==> config.mk <==
export PLATFORM = ihp-sg13g2
export DESIGN_NAME = csa_sum_accumulator
export DESIGN_NICKNAME = d
export VERILOG_FILES = /design/src/rtl/csa_sum_accumulator_pkg.sv /design/src/rtl/csa_sum_accumulator_valid_delay_line.sv /design/src/rtl/csa_sum_accumulator.sv
export SDC_FILE = /design/constraint.sdc
export NUM_CORES = 1
export LEC_CHECK = 0
export ABC_AREA = 1
export ABC_CLOCK_PERIOD_IN_PS = 6100
export BUFFER_PORTS_ARGS = -buffer_cell sg13g2_buf_2
export CORE_ASPECT_RATIO = 0.7
export CORE_MARGIN = 20
export CORE_UTILIZATION = 55
export CTS_CLUSTER_DIAMETER = 200
export DETAILED_ROUTE_END_ITERATION = 8
export GPL_ROUTABILITY_DRIVEN = 0
export PLACE_DENSITY = 0.79
export SLEW_MARGIN = 0
export SYNTH_ARGS = -nofsm -noshare
export SYNTH_HDL_FRONTEND = slang
export SYNTH_SLANG_ARGS = --single-unit
==> constraint.sdc <==
create_clock -name clk -period 6.1 [get_ports clk]
set_clock_uncertainty 0.05 [all_clocks]
set_input_delay 1.22 -clock clk [delete_from_list [all_inputs] [get_ports clk]]
set_output_delay 1.22 -clock clk [all_outputs]
set_load 0.02 [all_outputs]
==> src/rtl/csa_sum_accumulator_pkg.sv <==
// Shared types and default constants for the carry-select adder sum accumulator.
package csa_sum_accumulator_pkg;

  localparam int unsigned SUM_W_DEF = 29;
  localparam int unsigned ACC_W_DEF = 37;
  localparam int unsigned LAT_DEF   = 3;
  localparam int unsigned CNT_W_DEF = 8;

  typedef enum logic [1:0] {
    IDLE  = 2'd0,
    ACCUM = 2'd1,
    HOLD  = 2'd2
  } state_t;

endpackage

==> src/rtl/csa_sum_accumulator_valid_delay_line.sv <==
// LAT-deep valid shift register; aligns an operand-side valid with a pipelined adder's sum.
module valid_delay_line
  import csa_sum_accumulator_pkg::*;
#(
  parameter int unsigned LAT = LAT_DEF
) (
  input  logic clk,
  input  logic rst,
  input  logic vld,
  output logic vld_al
);

  logic [LAT-1:0] sr;

  always_ff @(posedge clk or posedge rst) begin
    if (rst) begin
      sr <= '0;
    end else begin
      sr[0] <= vld;
      for (int unsigned i = 1; i < LAT; i++) begin
        sr[i] <= sr[i-1];
      end
    end
  end

  assign vld_al = sr[LAT-1];

endmodule

==> src/rtl/csa_sum_accumulator.sv <==
// Accumulates a block of aligned adder sums and presents the total via valid/ready.
// Define CSA_ACC_SATURATE_EN to clamp the accumulator on overflow instead of wrapping.
module csa_sum_accumulator
  import csa_sum_accumulator_pkg::*;
#(
  parameter int unsigned SUM_W = SUM_W_DEF,
  parameter int unsigned ACC_W = ACC_W_DEF,
  parameter int unsigned LAT   = LAT_DEF,
  parameter int unsigned CNT_W = CNT_W_DEF
) (
  input  logic             clk,
  input  logic             rst,
  input  logic             start,
  input  logic [CNT_W-1:0] block_len,
  input  logic             op_valid,
  input  logic [SUM_W-1:0] sum_in,
  output logic [ACC_W-1:0] acc_out,
  output logic             acc_valid,
  input  logic             acc_ready,
  output logic             busy,
  output logic             overflow,
  output logic             dropped
);

  state_t           state, state_d;
  logic [ACC_W-1:0] acc, acc_d, acc_out_d, acc_add;
  logic [ACC_W:0]   sum_ext;
  logic [CNT_W-1:0] count, count_d, count_inc, len_q, len_d;
  logic             acc_valid_d, overflow_d, dropped_d, busy_d;
  logic             vld_al, carry;

  valid_delay_line #(.LAT(LAT)) u_vdl (
    .clk    (clk),
    .rst    (rst),
    .vld    (op_valid),
    .vld_al (vld_al)
  );

  assign sum_ext   = {1'b0, acc} + (ACC_W+1)'(sum_in);
  assign carry     = sum_ext[ACC_W];
  assign count_inc = count + 1'b1;

`ifdef CSA_ACC_SATURATE_EN
  // overflow is cleared on every accepted start, so it marks saturation within this block
  assign acc_add = (carry || overflow) ? '1 : sum_ext[ACC_W-1:0];
`else
  assign acc_add = sum_ext[ACC_W-1:0];
`endif

  always_comb begin
    state_d     = state;
    acc_d       = acc;
    count_d     = count;
    len_d       = len_q;
    acc_out_d   = acc_out;
    acc_valid_d = acc_valid;
    overflow_d  = overflow;
    dropped_d   = 1'b0;
    case (state)
      IDLE: begin
        dropped_d = vld_al;
        if (start) begin
          len_d      = block_len;
          acc_d      = '0;
          count_d    = '0;
          overflow_d = 1'b0;
          if (block_len == '0) begin
            acc_out_d   = '0;
            acc_valid_d = 1'b1;
            state_d     = HOLD;
          end else begin
            state_d = ACCUM;
          end
        end
      end
      ACCUM: begin
        if (vld_al) begin
          acc_d      = acc_add;
          count_d    = count_inc;
          overflow_d = overflow | carry;
          if (count_inc == len_q) begin
            acc_out_d   = acc_add;
            acc_valid_d = 1'b1;
            state_d     = HOLD;
          end
        end
      end
      HOLD: begin
        dropped_d = vld_al;
        if (acc_valid && acc_ready) begin
          acc_valid_d = 1'b0;
          state_d     = IDLE;
        end
      end
      default: state_d = IDLE;
    endcase
    busy_d = (state_d != IDLE);
  end

  always_ff @(posedge clk or posedge rst) begin
    if (rst) begin
      state     <= IDLE;
      acc       <= '0;
      count     <= '0;
      len_q     <= '0;
      acc_out   <= '0;
      acc_valid <= 1'b0;
      busy      <= 1'b0;
      overflow  <= 1'b0;
      dropped   <= 1'b0;
    end else begin
      state     <= state_d;
      acc       <= acc_d;
      count     <= count_d;
      len_q     <= len_d;
      acc_out   <= acc_out_d;
      acc_valid <= acc_valid_d;
      busy      <= busy_d;
      overflow  <= overflow_d;
      dropped   <= dropped_d;
    end
  end

endmodule
==> Word level (Yosys, flattened, before mapping) <==
Cells that the tools add are included.
{ "totals": {"register_bits": 99, "input_bits": 42, "elab_cells": 59} }
{ "op_classes": {"addsub": 2, "n_eq_ne": 8, "muxes": 27, "n_bitwise": 1, "n_reduce_logical": 11} }
{ "ops": {"columns": ["cell", "n"], "rows": [
  ["$mux 37", 6],
  ["$pmux 37 s2", 2],
  ["$add 37x29->38", 1],
  ["$mux 8", 2],
  ["$pmux 8 s2", 1],
  ["$mux 2", 5],
  ["$add 8x1->8 const B", 1],
  ["$eq 8x8->1", 1],
  ["$logic_not 8->1", 1],
  ["$mux 1", 8],
  ["$ne 2x2->1 const B", 4],
  ["$pmux 2 s3", 1],
  ["$reduce_and 6->1", 1],
  ["$reduce_and 5->1", 1],
  ["$reduce_bool 2->1", 2],
  ["$pmux 1 s3", 1],
  ["$reduce_and 3->1", 1],
  ["$reduce_bool 3->1", 1],
  ["$eq 2x1->1 const B", 1],
  ["$eq 2x2->1 const B", 1],
  ["$logic_not 2->1", 1],
  ["$ne 2x1->1 const B", 1],
  ["$pmux 1 s2", 1],
  ["$reduce_and 2->1", 1],
  ["3 further kinds", 3]
]} }

==> Logic depth before layout (Yosys ltp) <==
Gate-level depths: netlist (run 1).
{ "logic_depth": {"ltp_word": 6, "depth_mapped": 30} }

==> Modules after synthesis <==
From an unflattened synthesis (run 1), not the netlist that was laid out.
{ "hier_totals": {"hier_cells": 706, "area_unflattened_um2": 9986.4} }
{ "modules_own_cells": {"columns": ["module", "n_inst", "cells_per_inst", "area_each_um2"], "rows": [
  ["csa_sum_accumulator", 1, 702, 9832.2],
  ["valid_delay_line", 1, 4, 154.2]
]} }

==> Least setup slack after synthesis (run 1) <==
OpenSTA, ideal clock, no wires.
{ "synth_path": {"path_kind": "in2reg", "startpoint": "input port sum_in[0]", "endpoint": "register acc[36]", "t_arrival_ns": 3.011, "path_slack_ns": 2.922, "path_stages": 28, "path_cell_list": "nand2_2 -> o21ai_1 -> nand2_2 -> nand2_2 -> nand2_2 -> nand2_2 -> nand3_1 -> nand2_2 -> nand3_1 -> nand2_2 -> nand2_2 -> nand2_2 -> nand2_2 -> nand2_2 -> nand2_2 -> nand2_2 -> nand2_2 -> nand2_2 -> nand2_2 -> nand2_2 -> nand2_2 -> nand2_2 -> nand2_2 -> nand2_2 -> nand4_1 -> o21ai_1 -> nand3_1 -> nand2_1"} }
{ "synth_via": {"elab_chain_len": 3} }
{ "synth_lines": {"columns": ["item", "line_no", "text"], "rows": [
  ["start, declared", "csa_sum_accumulator.sv:16", "input logic [SUM_W-1:0] sum_in,"],
  ["$add 37x29->38", "csa_sum_accumulator.sv:39", "assign sum_ext = {1'b0, acc} + (ACC_W+1)'(sum_in);"],
  ["$mux 37", "csa_sum_accumulator.sv:77", "if (vld_al) begin"],
  ["$pmux 37 s2", "csa_sum_accumulator.sv:59", "case (state)"],
  ["end signal, assigned", "csa_sum_accumulator.sv:103", "acc <= '0;"],
  ["end signal, assigned", "csa_sum_accumulator.sv:113", "acc <= acc_d;"],
  ["end, declared", "csa_sum_accumulator.sv:26", "logic [ACC_W-1:0] acc, acc_d, acc_out_d, acc_add;"]
]} }
Every way passes these cells. The select of a mux whose other input is x is not followed.
A chain may end at the register's enable or synchronous reset.

==> Worst setup path after layout (run 1) <==
{ "layout_path": {"startpoint": "input port sum_in[0]", "endpoint": "register acc_out[36]"} }
{ "layout_via": {"elab_chain_len": 4} }
{ "layout_lines": {"columns": ["item", "line_no", "text"], "rows": [
  ["$add 37x29->38", "csa_sum_accumulator.sv:39", null],
  ["$mux 37", "csa_sum_accumulator.sv:81", "if (count_inc == len_q) begin"],
  ["$mux 37", "csa_sum_accumulator.sv:77", null],
  ["$pmux 37 s2", "csa_sum_accumulator.sv:59", null],
  ["end signal, assigned", "csa_sum_accumulator.sv:116", "acc_out <= acc_out_d;"],
  ["end, declared", "csa_sum_accumulator.sv:17", "output logic [ACC_W-1:0] acc_out,"]
]} }
Every way passes these cells. The select of a mux whose other input is x is not followed.

==> impl_metrics.csv, run 1 <==
group,metric,value,unit
run_status,status,"complete, but fails checks",
sta,worst_pin_slew,0.296,ns
power_and_ir_drop,vdd_drop_max,3.30,mV
clocking,clock_path_buffers,2,
worst_setup_path,cp-end-kind,"flop",
worst_setup_path,r2r_start,"count[0]",
sta,drv_fanout,1,
detailed_routing,via_count,4843,
global_routing,grt.overflow.total,0,
detailed_routing,wirelength,18200,microns
layout,final_common_cell,"nor2_1",
synth,ys.flop_type,"dfrbpq_1",
placement,dp_hpwl,14400,microns
die,core,0.0176,sq mm
global_routing,grt.busiest_layer,"Metal2",
worst_setup_path,crit_path_start,"sum_in[0]",
die,io_pins,83,
global_routing,grt_max_degree,17,
power_and_ir_drop,total_power,2.87,mW
clocking,clk_latency,0.30,ns
die,start_util,0.567,
worst_setup_path,crit_fanout,4,
layout,insertedDiodeCount,0,
placement,port_buffers,82,
sta,drv_slew,0,
global_routing,grtUsagemetal4,0,
synth,synth-simple-area-share,0.265,
flow_run,maxCapViolations,0,
clocking,cts_root_buffer,"buf_8",
worst_setup_path,cp.required,6.22,ns
layout,fillers,881,
detailed_routing,wl_per_cell,21.9,microns
layout,syn_to_final_growth,16.5,%
synth,ys_top_cells_by_area,"dfrbpq_1 (49%), a21oi_1 (9.7%), nor2_1 (8.8%)",
clocking,cts_resized,0,
synth,yosys.area.top_type,"dfrbpq_1",
clocking,clk_pin_slew,0.03,ns
synth,synth.avg_cell_area,14.2,sq um
worst_setup_path,cp_num_buf_inv,1,
die,rows,29,
power_and_ir_drop,powerDensity,248,mW/mm^2
clocking,cts_tree,"done",
die,dieArea,0.0306,sq mm
synth,synthXorXnorAreaFrac,0.0321,
global_routing,grt_pass1_vias,4957,
synth,synth_fp_nets,742,
synth,syn-instance-count,700,
sta,finalSetupViolations,0,
clocking,hold_buffers,0,
worst_setup_path,path_common_cell,"nand2_2",
synth,syn-cell-area,0.00996,sq mm
layout,layout_common_cells,"nor2_1 (121), nand2_1 (107), a21oi_1 (106)",
sta,finalHoldViolations,0,
worst_setup_path,slowest_delay,0.24,ns
die,n_tap_cell,0,
clocking,cts_sinks,99,
worst_setup_path,start_kind,"input port",
synth,synth_comb_area_leader,"simple AND/OR/NAND/NOR gates",
sta,tns,0,ns
synth,muxShareOfSynthArea,0.0184,
detailed_routing,postRouteAntennaNets,0,
layout,drive_above_1_share,0.160,
synth,ys_types,31,
worst_setup_path,crit_type,"input port to flop",
clocking,cts_setup_buffers,0,
synth,ys_seq_area_frac,0.487,
synth,ys_warn_count,1,
detailed_routing,first_iter_violations,266,
synth,yosysTopAreaCellShare,0.487,
run_status,violations,"fanout limit",
clocking,cts_made_buffers,17,
synth,ys_seq_elements,99,
sta,rsz0062_at_grt,"no",
worst_setup_path,crit_path_top_delay_cell,"nand4_1",
sta,relSlewSlack,0.882,
sta,fin_crit,3.26,ns
die,fp.dieH,153,microns
global_routing,antenna_found_initial,0,
global_routing,track_usage,0.0819,
detailed_routing,vias_per_cell,5.82,
power_and_ir_drop,power.leakage,447,nW
die,chipWidth,201,microns
worst_setup_path,crit_family,"simple AND/OR/NAND/NOR gates",
sta,max_freq,0.307,GHz
layout,fin_nets,863,
global_routing,grtUsagemetal2,0.194,
worst_setup_path,cp.arrival,3.39,ns
detailed_routing,dr.pass1.iters,5,
hold_path,hp-start,"u_vdl.sr[1]",
sta,min_period_over_period,0.535,
global_routing,grtUsagemetal3,0.138,
clocking,htreeDepth,4,
detailed_routing,drc_errors,0,
hold_path,min_path_type,"flop to flop",
global_routing,grt_pass1_wl,29800,microns
synth,synth-compound-area-share,0.133,
final timing paths:
kind / cells after the start / to / slack (ns)
worst max-delay path: 29 / acc_out[36] / 2.84
worst min-delay path: 0 / u_vdl.sr[2] / 0.14
worst max register to register: 18 / acc_out[6] / 3.27
worst min register to register: 0 / u_vdl.sr[2] / 0.14
max in group asynchronous: 6 / acc_out[2] / 3.74
min in group asynchronous: 2 / state[1] / 1.19
synthesized netlist by cell type (all sizes together), types with 6 or more instances:
cell and n:
nand2 131, nor2 122, a21oi 106, dfrbpq 99
inv 78, o21ai 35, nand3 24, buf 21
xnor2 13, mux2 10, or2 10, nand2b 9
xor2 9, nor2b 8, nor3 6
kinds of logic (layout without fill, tap and decap cells):
logic type	count (synthesis)	after routing
buffers and inverters	99	231
AO/OA/AOI/OAI	144	144
XOR/XNOR	22	22
flip-flops	99	99
AND/OR/NAND/NOR	326	326
multiplexers	10	10
where the power goes:
| part | switching [mW] | total [mW] | internal, mW |
|---|---|---|---|
| combinational | 0.555 | 0.907 | 0.352 |
| sequential | 0.115 | 1.37 | 1.25 |
| clock | 0.201 | 0.600 | 0.399 |
through the flow:
stage	setup WS (ns)	cell area (sq um)	hold WS, ns	std cells	util
CTS	2.86	11600	0.144	832	0.660
global route	2.55	11600	0.147	832	0.660
detailed placement	2.56	10800	0.134	802	0.614
global placement	2.65	10800	0.134	802	0.614
finish	2.84	11600	0.145	832	0.660
floorplan	2.92	9960	0.134	700	-
worst reg2reg max path, stage delays in order, from the launching register on:
cell      delay [ns]
dfrbpq_1        0.23
nand2_1         0.11
nor2_1          0.13
inv_1           0.05
nor2_1          0.10
inv_1           0.05
nor2_1          0.11
xnor2_1         0.17
xor2_1          0.16
nand4_1         0.14
nand3b_1        0.17
nand2b_1        0.11
nand2_1         0.16
buf_1           0.24
buf_1           0.21
buf_1           0.19
buf_1           0.18
nor2_1          0.06
a21oi_1         0.07
cell type report:
class	count	area (sq um)	area share
Sequential cell	99	4850	0.418
Clock buffer	17	749	0.0646
Clock inverter	13	70.8	0.00610
Timing Repair Buffer	123	1040	0.0897
Inverter	78	434	0.0374
Multi-Input combinational cell	502	4460	0.384
registers in the layout, indices dropped and copies added (netlist names):
signal and flops:
u_vdl.sr 3, acc 37, dropped 1, count 8
acc_out 37, state 2, overflow 1, len_q 8
busy 1, acc_valid 1
routing by layer:
metal | vias up | routed length (microns) | share of wire
Metal1 | 2580 | - | -
Metal2 | 2163 | 9110 | 0.50
Metal3 | 98 | 8540 | 0.47
Metal4 | 2 | 542 | 0.030
Metal5 | - | 6 | 0.00033
No activity file was read; power rests on OpenSTA's default activity.
==> inputs of run 2 (changes only) <==
Settings changed: ABC_CLOCK_PERIOD_IN_PS 6100 to 3200.
Clock period 6.1 ns to 3.2 ns, I/O delays scaled along.
==> impl_metrics.csv, run 2 (synthesis results as in run 1) <==
group,metric,value,unit
sta,max_freq,0.368,GHz
detailed_routing,wirelength,18700,microns
worst_setup_path,cp-end-kind,"flop",
clocking,cts_sinks,99,
placement,dp_hpwl,14900,microns
die,chipWidth,201,microns
detailed_routing,vias_per_cell,5.78,
die,rows,29,
worst_setup_path,cp.required,3.31,ns
worst_setup_path,crit_path_top_delay_cell,"nand4_1",
sta,fin_crit,2.72,ns
worst_setup_path,cp.arrival,2.83,ns
detailed_routing,postRouteAntennaNets,0,
worst_setup_path,crit_path_start,"sum_in[0]",
clocking,cts_tree,"done",
power_and_ir_drop,vdd_drop_max,19.5,mV
sta,finalSetupViolations,0,
run_status,status,"complete, but fails checks",
power_and_ir_drop,power.leakage,443,nW
clocking,cts_made_buffers,17,
worst_setup_path,crit_end,"acc[34]",
die,start_util,0.567,
detailed_routing,first_iter_violations,212,
worst_setup_path,critical_path_depth,29,
die,core,0.0176,sq mm
sta,worst_pin_slew,0.335,ns
worst_setup_path,regToRegEndpoint,"acc[34]",
die,io_pins,83,
die,dieArea,0.0306,sq mm
run_status,violations,"fanout limit",
sta,min_period_over_period,0.850,
clocking,clk_latency,0.30,ns
global_routing,track_usage,0.0848,
worst_setup_path,cp_num_buf_inv,1,
sta,finalHoldViolations,0,
sta,relSlewSlack,0.867,
layout,final_common_cell,"nor2_1",
hold_path,min_path_type,"flop to flop",
power_and_ir_drop,total_power,5.49,mW
global_routing,grt.overflow.total,0,
layout,stdcell_area,0.0116,sq mm
sta,drv_slew,0,
worst_setup_path,crit_type,"input port to flop",
layout,utilization,0.661,
layout,fin_nets,865,
placement,place_area,0.0108,sq mm
sta,fin_ws,0.480,ns
global_routing,grt_max_degree,17,
layout,layout_common_cells,"nor2_1 (121), nand2_1 (107), a21oi_1 (106)",
worst_setup_path,slowest_delay,0.29,ns
detailed_routing,dr.pass1.iters,4,
sta,rsz0062_at_grt,"no",
clocking,cts_root_buffer,"buf_8",
clocking,cts_resized,0,
detailed_routing,drc_errors,0,
clocking,hold_buffers,0,
clocking,clk_pin_slew,0.03,ns
die,fp.dieH,153,microns
sta,drv_fanout,1,
power_and_ir_drop,powerDensity,472,mW/mm^2
worst_setup_path,crit_family,"simple AND/OR/NAND/NOR gates",
layout,drive_above_1_share,0.161,
layout,largestRegisters,"acc x37, acc_out x37",
clocking,cts_setup_buffers,0,
sta,tns,0,ns
clocking,clock_path_buffers,2,
detailed_routing,wl_per_cell,22.4,microns
worst_setup_path,r2r_cells,28,
clocking,htreeDepth,4,
global_routing,grt_pass1_vias,5004,
global_routing,antenna_found_initial,0,
layout,insertedDiodeCount,0,
layout,syn_to_final_growth,16.7,%
worst_setup_path,start_kind,"input port",
die,n_tap_cell,0,
placement,port_buffers,82,
worst_setup_path,path_common_cell,"nand2_2",
worst_setup_path,crit_fanout,4,
detailed_routing,via_count,4819,
placement,dpl_worst_slack,0.201,ns
flow_run,maxCapViolations,0,
worst_setup_path,r2r_slack,0.67,ns
worst_setup_path,r2r_start,"acc[0]",
global_routing,grt_pass1_wl,30700,microns
==> run 2: changes by cell type in the layout (fill, tap and decap cells not counted) <==
cell	delta
buf_1	+1
buf_2	+1
==> run 2: worst min path at each step <==
stage,start,to,slack [ns],depth (start not counted)
after floorplan,u_vdl.sr[0],u_vdl.sr[1],0.13,0
after global placement,u_vdl.sr[1],u_vdl.sr[2],0.13,0
after detailed placement,u_vdl.sr[1],u_vdl.sr[2],0.14,0
after CTS,u_vdl.sr[1],u_vdl.sr[2],0.15,0
after global routing,u_vdl.sr[0],u_vdl.sr[1],0.15,0
final,u_vdl.sr[1],u_vdl.sr[2],0.14,0
==> run 2: power breakdown <==
| part | switching (mW) | total, mW | internal, mW |
|---|---|---|---|
| registers | 0.223 | 2.61 | 2.39 |
| logic | 1.07 | 1.74 | 0.672 |
| clock network | 0.378 | 1.14 | 0.761 |
| total | 1.67 | 5.49 | 3.82 |
==> run 2: layout make-up <==
type                            count  area (sq um)
Fill cell                         897          5950
Sequential cell                    99          4850
Multi-Input combinational cell    502          4460
Timing Repair Buffer              125          1060
Clock buffer                       17           749
Inverter                           78           434
Clock inverter                     13          70.8
==> run 2: metal layers <==
metal | wire length (microns) | vias up | track usage
Metal5 | 4 | - | 0
Metal4 | 487 | 2 | 0
Metal1 | - | 2577 | -
Metal2 | 9450 | 2150 | 0.205
Metal3 | 8710 | 90 | 0.141
==> run 2: through the flow <==
stage / hold slack, ns / cells
after floorplan: 0.134 / 700
after global placement: 0.135 / 804
after detailed placement: 0.140 / 804
after CTS: 0.148 / 834
after global routing: 0.155 / 834
final: 0.142 / 834
